==> config.mk <==
export PLATFORM = asap7
export DESIGN_NAME = sobel_3x3
export DESIGN_NICKNAME = d
export VERILOG_FILES = /design/src/rtl/sobel_3x3.sv
export SDC_FILE = /design/constraint.sdc
export NUM_CORES = 1
export LEC_CHECK = 0
export ABC_AREA = 1
export BUFFER_PORTS_ARGS = -buffer_cell BUFx2_ASAP7_75t_R
export CAP_MARGIN = 10
export CELL_PAD_IN_SITES_DETAIL_PLACEMENT = 2
export CELL_PAD_IN_SITES_GLOBAL_PLACEMENT = 2
export CORE_UTILIZATION = 48
export CORNER = TC
export DETAILED_ROUTE_END_ITERATION = 10
export PLACE_DENSITY = 0.91
export SKIP_CTS_REPAIR_TIMING = 1
export SYNTH_ARGS = -nofsm -noshare
export SYNTH_HDL_FRONTEND = slang
export SYNTH_SLANG_ARGS = --single-unit
==> constraint.sdc <==
# times in ps, capacitances in fF
create_clock -name sclk -period 787 [get_ports sclk]
set_input_delay 118.05 -clock sclk [delete_from_list [all_inputs] [get_ports sclk]]
set_output_delay 118.05 -clock sclk [all_outputs]
set_load 3 [all_outputs]
==> src/rtl/sobel_3x3.sv <==
// Streaming 3x3 Sobel edge detector on column beats from an upstream line buffer.
// Fixed 4-edge latency from the sampling edge of a window-valid beat to po_flag.
module sobel_3x3 #(
  parameter int COL_NUM   = 320,
  parameter int THRESHOLD = 40
) (
  input  logic       sclk,
  input  logic       rst_n,
  input  logic [7:0] mat_row1,
  input  logic [7:0] mat_row2,
  input  logic [7:0] mat_row3,
  input  logic       mat_flag,
  output logic [7:0] po_data,
  output logic       po_flag
);

  localparam int CW = (COL_NUM > 2) ? $clog2(COL_NUM) : 2;

  logic [CW-1:0] col_cnt_q;
  logic [7:0]    t1_q, t2_q, t3_q, m1_q, m2_q, m3_q, b1_q, b2_q, b3_q;
  logic [9:0]    lft_q, rgt_q, top_q, bot_q;
  logic signed [10:0] gx_q, gy_q;
  logic [10:0]   mag_q;
  logic [3:0]    vld_q;

  logic [9:0]    lft_d, rgt_d, top_d, bot_d;
  logic [10:0]   abs_gx, abs_gy, mag_d;
  logic          win_vld_d;

  // Window is complete only from the third column of a line onward.
  assign win_vld_d = mat_flag && (col_cnt_q >= CW'(2));

  assign lft_d = 10'(t1_q) + (10'(m1_q) << 1) + 10'(b1_q);
  assign rgt_d = 10'(t3_q) + (10'(m3_q) << 1) + 10'(b3_q);
  assign top_d = 10'(t1_q) + (10'(t2_q) << 1) + 10'(t3_q);
  assign bot_d = 10'(b1_q) + (10'(b2_q) << 1) + 10'(b3_q);

  assign abs_gx = gx_q[10] ? 11'(-gx_q) : 11'(gx_q);
  assign abs_gy = gy_q[10] ? 11'(-gy_q) : 11'(gy_q);
  assign mag_d  = abs_gx + abs_gy;

  always_ff @(posedge sclk or negedge rst_n) begin
    if (!rst_n) begin
      col_cnt_q <= '0;
      t1_q <= '0; t2_q <= '0; t3_q <= '0;
      m1_q <= '0; m2_q <= '0; m3_q <= '0;
      b1_q <= '0; b2_q <= '0; b3_q <= '0;
      lft_q <= '0; rgt_q <= '0; top_q <= '0; bot_q <= '0;
      gx_q <= '0; gy_q <= '0;
      mag_q <= '0;
      vld_q <= '0;
      po_data <= 8'd0;
      po_flag <= 1'b0;
    end else begin
      if (mat_flag) begin
        col_cnt_q <= (col_cnt_q == CW'(COL_NUM - 1)) ? '0 : col_cnt_q + CW'(1);
        t1_q <= t2_q; t2_q <= t3_q; t3_q <= mat_row3;
        m1_q <= m2_q; m2_q <= m3_q; m3_q <= mat_row2;
        b1_q <= b2_q; b2_q <= b3_q; b3_q <= mat_row1;
      end
      lft_q <= lft_d;
      rgt_q <= rgt_d;
      top_q <= top_d;
      bot_q <= bot_d;
      gx_q  <= $signed({1'b0, rgt_q}) - $signed({1'b0, lft_q});
      gy_q  <= $signed({1'b0, bot_q}) - $signed({1'b0, top_q});
      mag_q <= mag_d;
      // Valid rides alongside the data regardless of gaps on mat_flag.
      vld_q <= {vld_q[2:0], win_vld_d};
      po_flag <= vld_q[3];
      if (vld_q[3]) begin
        po_data <= (mag_q > 11'(THRESHOLD)) ? 8'd255 : 8'd0;
      end
    end
  end

endmodule

After elaboration in Yosys (flattened, before gate mapping)
Index checks and enable logic that the tools add are counted.
{"block": "totals", "register_bits": 167, "input_bits": 27}
{"block": "op_classes", "add_sub_neg": 14, "n_lt_le_gt_ge": 2, "eq_ne": 1, "mux": 4, "reduce_logical": 1}
{"operator": "10-bit by 8-bit adder with 10-bit output", "count": 4}
{"operator": "8-bit by 9-bit adder with 10-bit output", "count": 4}
{"operator": "11-bit 2-to-1 mux", "count": 2}
{"operator": "11-bit negator", "count": 2}
{"operator": "10-bit by 10-bit subtractor with 11-bit output", "count": 2}
{"operator": "11-bit adder", "count": 1}
{"operator": "11-bit by 6-bit > comparator with 1-bit output (second input constant)", "count": 1}
{"operator": "9-bit by 1-bit adder with 9-bit output (second input constant)", "count": 1}
{"operator": "9-bit equality test (second input constant)", "count": 1}
{"operator": "9-bit by 2-bit >= comparator with 1-bit output (second input constant)", "count": 1}
{"operator": "9-bit 2-to-1 mux", "count": 1}
{"operator": "8-bit 2-to-1 mux", "count": 1}
{"operator": "1-bit logical AND", "count": 1}

Longest topological paths before layout
Gate-level depths: netlist (run 1).
{"block": "depth", "depth_word": 3, "mapped_depth": 13, "mapped_depth_nobuf": 12}

Least setup slack after synthesis (run 1)
No wires, ideal clock.
{"block": "synth_path", "path_kind": "register to register", "startpoint": "register b3_q[3]", "endpoint": "register rgt_q[9]", "setup_ps": 19.0, "t_arrival_ps": 363.3, "required_ps": 768.0, "setup_slack_ps": 404.7, "stages_incl_launch_ff": 10, "n_path_buf": 0, "synth_period_minus_slack_ps": 382.3, "cell_sequence": "DFFASRHQNx1 FAx1 INVx1 AO22x1 OAI22x1 FAx1 AO221x1 NAND2x1 AO221x1 OA21x2"}
{"block": "synth_via", "elab_chain_len": 1}
{"element": "start: declaration", "line": "20", "text": "logic [7:0] t1_q, t2_q, t3_q, m1_q, m2_q, m3_q, b1_q, b2_q, b3_q;"}
{"element": "start signal: assignment", "line": "59", "text": "b1_q <= b2_q; b2_q <= b3_q; b3_q <= mat_row1;"}
{"element": "10-bit by 8-bit adder with 10-bit output", "line": "34", "text": "assign rgt_d = 10'(t3_q) + (10'(m3_q) << 1) + 10'(b3_q);"}
{"element": "named net rgt_d[9]", "line": "26", "text": "logic [9:0] lft_d, rgt_d, top_d, bot_d;"}
{"element": "end signal: assignment", "line": "62", "text": "rgt_q <= rgt_d;"}
{"element": "end: declaration", "line": "21", "text": "logic [9:0] lft_q, rgt_q, top_q, bot_q;"}
The timed path passes the listed nets, and every way through them passes these cells.
A chain may end at the register's enable or synchronous reset.

Final worst setup path (run 1)
Ends and elaborated chain as after synthesis.

==> results of run 1 <==
-- report_power, final --
group | leakage, nW | switching (mW) | internal, mW
Combinational | 50.6 | 0.381 | 0.389
Clock | 7.60 | 0.0921 | 0.126
Sequential | 28.2 | 0.0788 | 0.340
Total | 86.4 | 0.552 | 0.856
-- registers in the layout (all words and copies together) (netlist names), 9 cells and up --
signal	count
gx_q	11
gy_q	11
mag_q	11
bot_q	10
lft_q	10
rgt_q	10
top_q	10
col_cnt_q	9
-- final cells by class --
| class | instances | area [µm²] |
|---|---|---|
| fillers | 1716 | 125 |
| clock inverters | 5 | 0.481 |
| multi-input cells | 546 | 64.9 |
| clock buffers | 26 | 4.78 |
| repair buffers | 37 | 2.83 |
| well taps | 122 | 3.56 |
| flip-flops and latches | 160 | 60.7 |
| tie cells | 160 | 7.00 |
| inverters | 142 | 6.28 |
-- layout by cell type, fill, tap and decap left out, drive strengths merged, types with 29 or more instances in the layout --
master / Yosys / final
AND2: 31 / 31
AO21: 87 / 87
AOI21: 40 / 40
BUF: 35 / 63
DFFASRHQN: 160 / 160
FA: 44 / 44
INV: 142 / 147
NAND2: 41 / 41
NOR2: 115 / 115
TIEHI: 1 / 160
XNOR2: 29 / 29
XOR2: 73 / 73
-- Yosys cell counts --
cell type	number	share of area
XNOR2x1	1	0.0013
AOI211x1	2	0.0026
MAJx2	2	0.0019
OAI21x1	18	0.016
AO21x1	87	0.056
OR3x1	3	0.0019
INVx2	1	0.00043
AO22x1	7	0.0068
INVx3	2	0.0011
OR2x2	5	0.0032
OA22x2	3	0.0032
XNOR2x2	28	0.033
NAND2x1	37	0.024
FAx1	44	0.067
XOR2x1	3	0.0039
NAND2x2	4	0.0043
AND2x2	30	0.019
XOR2x2	70	0.083
TIEHIx1	1	0.00032
NOR3x2	2	0.0043
AOI21x1	40	0.035
AOI22x1	1	0.0011
DFFASRHQNx1	160	0.45
BUFx6f	8	0.0086
OAI22x1	1	0.0011
NAND3x2	2	0.0043
INVx1	139	0.045
AND3x1	9	0.0058
BUFx3	4	0.0026
AND2x4	1	0.0011
AND4x1	1	0.00076
BUFx2	23	0.012
AND5x1	4	0.0035
AO221x1	7	0.0076
NOR2x1	115	0.074
OA21x2	19	0.014
-- kinds of logic (layout without fill, tap and decap cells) --
logic type                 Yosys count  in the layout  synth area share
xor gates and xnor gates           102            102             0.122
buffers and inverters              177            210            0.0702
adders and majority gates           46             46            0.0685
AOI/OAI and AO/OA                  185            185             0.143
DFF                                160            160             0.449
other                                1            160          0.000324
and+or+nand+nor                    213            213             0.147
-- routing by layer --
layer / global-route usage / vias up / wire length [µm]
M1: - / 2831 / -
M2: 0.192 / 4639 / 894
M3: 0.226 / 276 / 1500
M4: 0.0194 / 26 / 136
M5: 0.0220 / 0 / 37
M6: 0 / 0 / 0
M7: 0 / - / 0
-- how the worst max path moves through the flow --
stage	start	endpoint	slack, ps
floorplan	b3_q[3]	rgt_q[9]	405
global placement	mat_flag	col_cnt_q[8]	290
detailed placement	mat_flag	col_cnt_q[8]	283
CTS	b3_q[3]	rgt_q[9]	354
global route	b3_q[3]	rgt_q[9]	337
finish	b3_q[3]	rgt_q[9]	351
==> results_dict.tcl, run 1 <==
set metrics [dict create \
    dr.first_iter.drc_count 179 \
    num_antenna_cells 0 \
    yosysWarnings 1 \
    tns_ps 0 \
    clock_skew_ps 6.44 \
    synthCells 884 \
    reg2reg_from "b3_q[3]" \
    cap_violations 0 \
    fin_area_um2 150 \
    hold_path_class "input port to async pin" \
    post-place-cells 1167 \
    path_max_fanout 4 \
    r2r_cells 9 \
    critPathBufInv 1 \
    clock.fmax_ghz 2.29 \
    place_area_um2 145 \
    critPathLaunchType "flip-flop" \
    finalNetCount 1135 \
    gp_congestion 0.531 \
    dieArea_um2 352 \
    worst_setup_path_end_kind "flip-flop" \
    r2r_slack_ps 351 \
    io_pins 36 \
    grt_pass1_wl_um 4180 \
    crit_chain "FAx1 > INVx1 > AO22x1 > OAI22x1 > FAx1 > AO221x1 > NAND2x1 > AO221x1 > OA21x2" \
    min_period_ps 436 \
    outcome "finished, final reports clean" \
    post-route-util 0.546 \
    hold_viol 0 \
    reg2reg_to "rgt_q[9]" \
    port_buffers 35 \
    grt_setup_unrepaired "false" \
    synth_area_per_cell_um2 0.153 \
    initial_utilization 0.490 \
    tightest_slew_ps 233 \
    power_mw 1.41 \
    htree_num_levels 4 \
    hpwl_um 1750 \
    critPathKind "flip-flop to flip-flop" \
    slew_headroom 0.271 \
    synth-seq-cells 160 \
    final_cells 1198 \
    crit_cells 9 \
    seq_area_frac_synth 0.449 \
    yosysUniqueCellTypes 36 \
    cts_root_buffer "BUFx4" \
    cp_slowest_cell "FAx1" \
    drc_errors 0 \
    avgViaCountPerCell 6.49 \
    cts.sinks 160 \
    arrival_ps 501 \
    avgRoutedWirePerCell_um 2.14 \
    required_ps 852 \
    drt-pass1-iter-count 4 \
    row_count 61 \
    slew_violations 0 \
    path_clk_slew_ps 18 \
    coreArea_um2 276 \
    vias 7772 \
    clock_path_buffers 2 \
    wl_um 2570 \
    die_x_um 18.8 \
    worst_ir_drop_vdd_mv 2.59 \
    worst_path_dominant_cell_family "compound AO/OA/AOI/OAI gates" \
    setup_violations 0 \
    leakage_nw 86.4 \
    grt-ovfl-total 0 \
    fin_crit_sh 0.554 \
    antenna_left 0 \
    fin_ws_ps 351 \
    slowest_delay_ps 97 \
    grtUsageTotal 0.0950 \
    cts-buffers-inserted 17 \
    hold_slack_ps 45.1 \
    pre_cts_slack_ps 283 \
    die-height_um 18.8 \
    cts_tree "built" \
    drive_above_1_share 0.220 \
    synth.cell_area_um2 135 \
    grt_pass1_vias 7997 \
    grt_max_degree 105 \
    power_density_nw_per_um2 9360 \
    clock_latency_ps 86 \
    syn_to_final_growth_pct 11.4 \
]
Power figures use the tool's default switching activity.
==> run 2: changes to the inputs <==
CORE_UTILIZATION = 44   (was 48)
PLACE_DENSITY = 0.85   (was 0.91)
clock period = 450 ps   (was 787 ps; I/O delays follow)
==> run 2 against run 1 <==
Cell area increased by 1.5%. Non-clock buffer count increased by 31. Count of clock-buffer cells in the layout down 4. Global-route usage decreased by 1.9 points. Maximum frequency rose by 5.3%. Via count fell by 1.0%. Core utilization down 3.9 points. Register-to-register slack worse by 310 ps. Critical endpoint is now top_q[7]. Largest power group unchanged.
==> results_dict.tcl, run 2 (same netlist as run 1, synthesis figures left out) <==
set metrics [dict create \
    coreArea_um2 301 \
    pre_cts_slack_ps 44.5 \
    required_ps 515 \
    die_x_um 19.5 \
    htree_num_levels 4 \
    fin_ws_ps 36.1 \
    worst_ir_drop_vdd_mv 4.49 \
    clock.fmax_ghz 2.42 \
    grt_pass1_vias 7850 \
    min_period_ps 414 \
    drt-pass1-iter-count 3 \
    drive_above_1_share 0.241 \
    hpwl_um 1780 \
    tns_ps 0 \
    power_mw 2.43 \
    tightest_slew_ps 234 \
    clock_latency_ps 86 \
    hold_slack_ps 2.75 \
    cts-buffers-inserted 17 \
    finalNetCount 1166 \
    gp_congestion 0.533 \
    row_count 64 \
    cts_tree "built" \
    crit_chain "FAx1 > AND2x2 > AO21x1 > AOI22x1 > FAx1 > AO221x1 > OA21x2 > XOR2x2" \
    dr.first_iter.drc_count 112 \
    wl_um 2350 \
    clock_skew_ps 6.90 \
    cpMostUsedCell "FAx1" \
    worst_path_dominant_cell_family "adder cells" \
    drc_errors 0 \
    outcome "finished, final reports clean" \
    grt_setup_unrepaired "false" \
    critPathBufInv 0 \
    antenna_left 0 \
    avgRoutedWirePerCell_um 1.90 \
    cap_violations 0 \
    port_buffers 35 \
    path_max_fanout 4 \
    path_clk_slew_ps 18 \
    syn_to_final_growth_pct 13.0 \
    die-height_um 19.5 \
    leakage_nw 88.1 \
    power_density_nw_per_um2 15900 \
    grt-ovfl-total 0 \
    vias 7691 \
    setup_violations 0 \
    grt_max_degree 106 \
    io_pins 36 \
    reg_top3 "gx_q (11), gy_q (11), mag_q (11)" \
    hold_path_class "input port to async pin" \
    cp_slowest_cell "FAx1" \
    slew_headroom 0.268 \
    dieArea_um2 381 \
    cts_root_buffer "BUFx4" \
    worst_setup_path_end_kind "flip-flop" \
    initial_utilization 0.448 \
    critPathKind "flip-flop to flip-flop" \
    hold_viol 0 \
    avgViaCountPerCell 6.23 \
    final_cell_mix "DFFASRHQNx1 (160), TIEHIx1 (160), INVx1 (139)" \
    grtUsageTotal 0.0763 \
    fin_crit_sh 0.920 \
    cts.sinks 160 \
    num_antenna_cells 0 \
    arrival_ps 479 \
    clock_path_buffers 2 \
    slew_violations 0 \
    slowest_delay_ps 93 \
    grt_pass1_wl_um 3790 \
    critPathLaunchType "flip-flop" \
]
[run 2: changes by cell type in the layout (fill, tap and decap cells not counted)]
cell,previous run,this run
BUFx8,1,3
BUFx3,2,7
BUFx10,21,17
BUFx6f,1,2
BUFx2,36,59
INVx3,2,6
INVx4,3,1
INVx5,1,2
[run 2: layout make-up]
type	instances	area [µm²]
Clock buffer	22	4.04
Clock inverter	8	0.700
Fill cell	1882	149
Inverter	142	6.28
Multi-Input combinational cell	546	64.9
Sequential cell	160	60.7
Tap cell	128	3.73
Tie cell	160	7.00
Timing Repair Buffer	68	5.37
[run 2: power breakdown]
part | total (mW) | switching, mW | leakage, nW | internal [mW]
Sequential | 0.722 | 0.128 | 28.2 | 0.594
Clock | 0.350 | 0.159 | 6.70 | 0.190
Combinational | 1.36 | 0.667 | 53.3 | 0.691
[run 2: layer usage]
| metal | vias up | share of wire | wire length (µm) | GRT usage |
|---|---|---|---|---|
| M7 | - | 0 | 0 | 0 |
| M6 | 0 | 0 | 0 | 0 |
| M5 | 0 | 0.011 | 27 | 0.0149 |
| M4 | 23 | 0.049 | 114 | 0.0182 |
| M3 | 231 | 0.57 | 1350 | 0.175 |
| M2 | 4541 | 0.37 | 860 | 0.160 |
| M1 | 2896 | - | - | - |
[run 2: worst paths after layout]
path,cells past startpoint,endpoint,startpoint,slack (ps)
worst min-delay path,1,m2_q[1],rst_n,3
worst max-delay path,8,top_q[7],t3_q[1],36
worst max register to register,8,top_q[7],t3_q[1],36
max in group asynchronous,2,t2_q[4],rst_n,302
min in group sclk,3,t3_q[1],mat_row3[1],17
worst min register to register,1,vld_q[1],vld_q[0],44
[run 2: worst reg2reg max path, delay by kind of cell (launching register included)]
| kind | cells | stage delay [ps] |
|---|---|---|
| AO/OA/AOI/OAI | 4 | 108 |
| XOR/XNOR | 1 | 33 |
| adder cells (fa/ha/maj) | 2 | 127 |
| flip-flops | 1 | 85 |
| AND/OR/NAND/NOR | 1 | 40 |
[run 2: per-stage QoR]
stage	utilization	instance area [µm²]	cells
2_1_floorplan	-	142	1043
3_3_place_gp	0.485	146	1180
3_5_place_dp	0.485	146	1180
4_1_cts	0.501	151	1210
5_1_grt	0.506	153	1234
6_report	0.506	153	1234
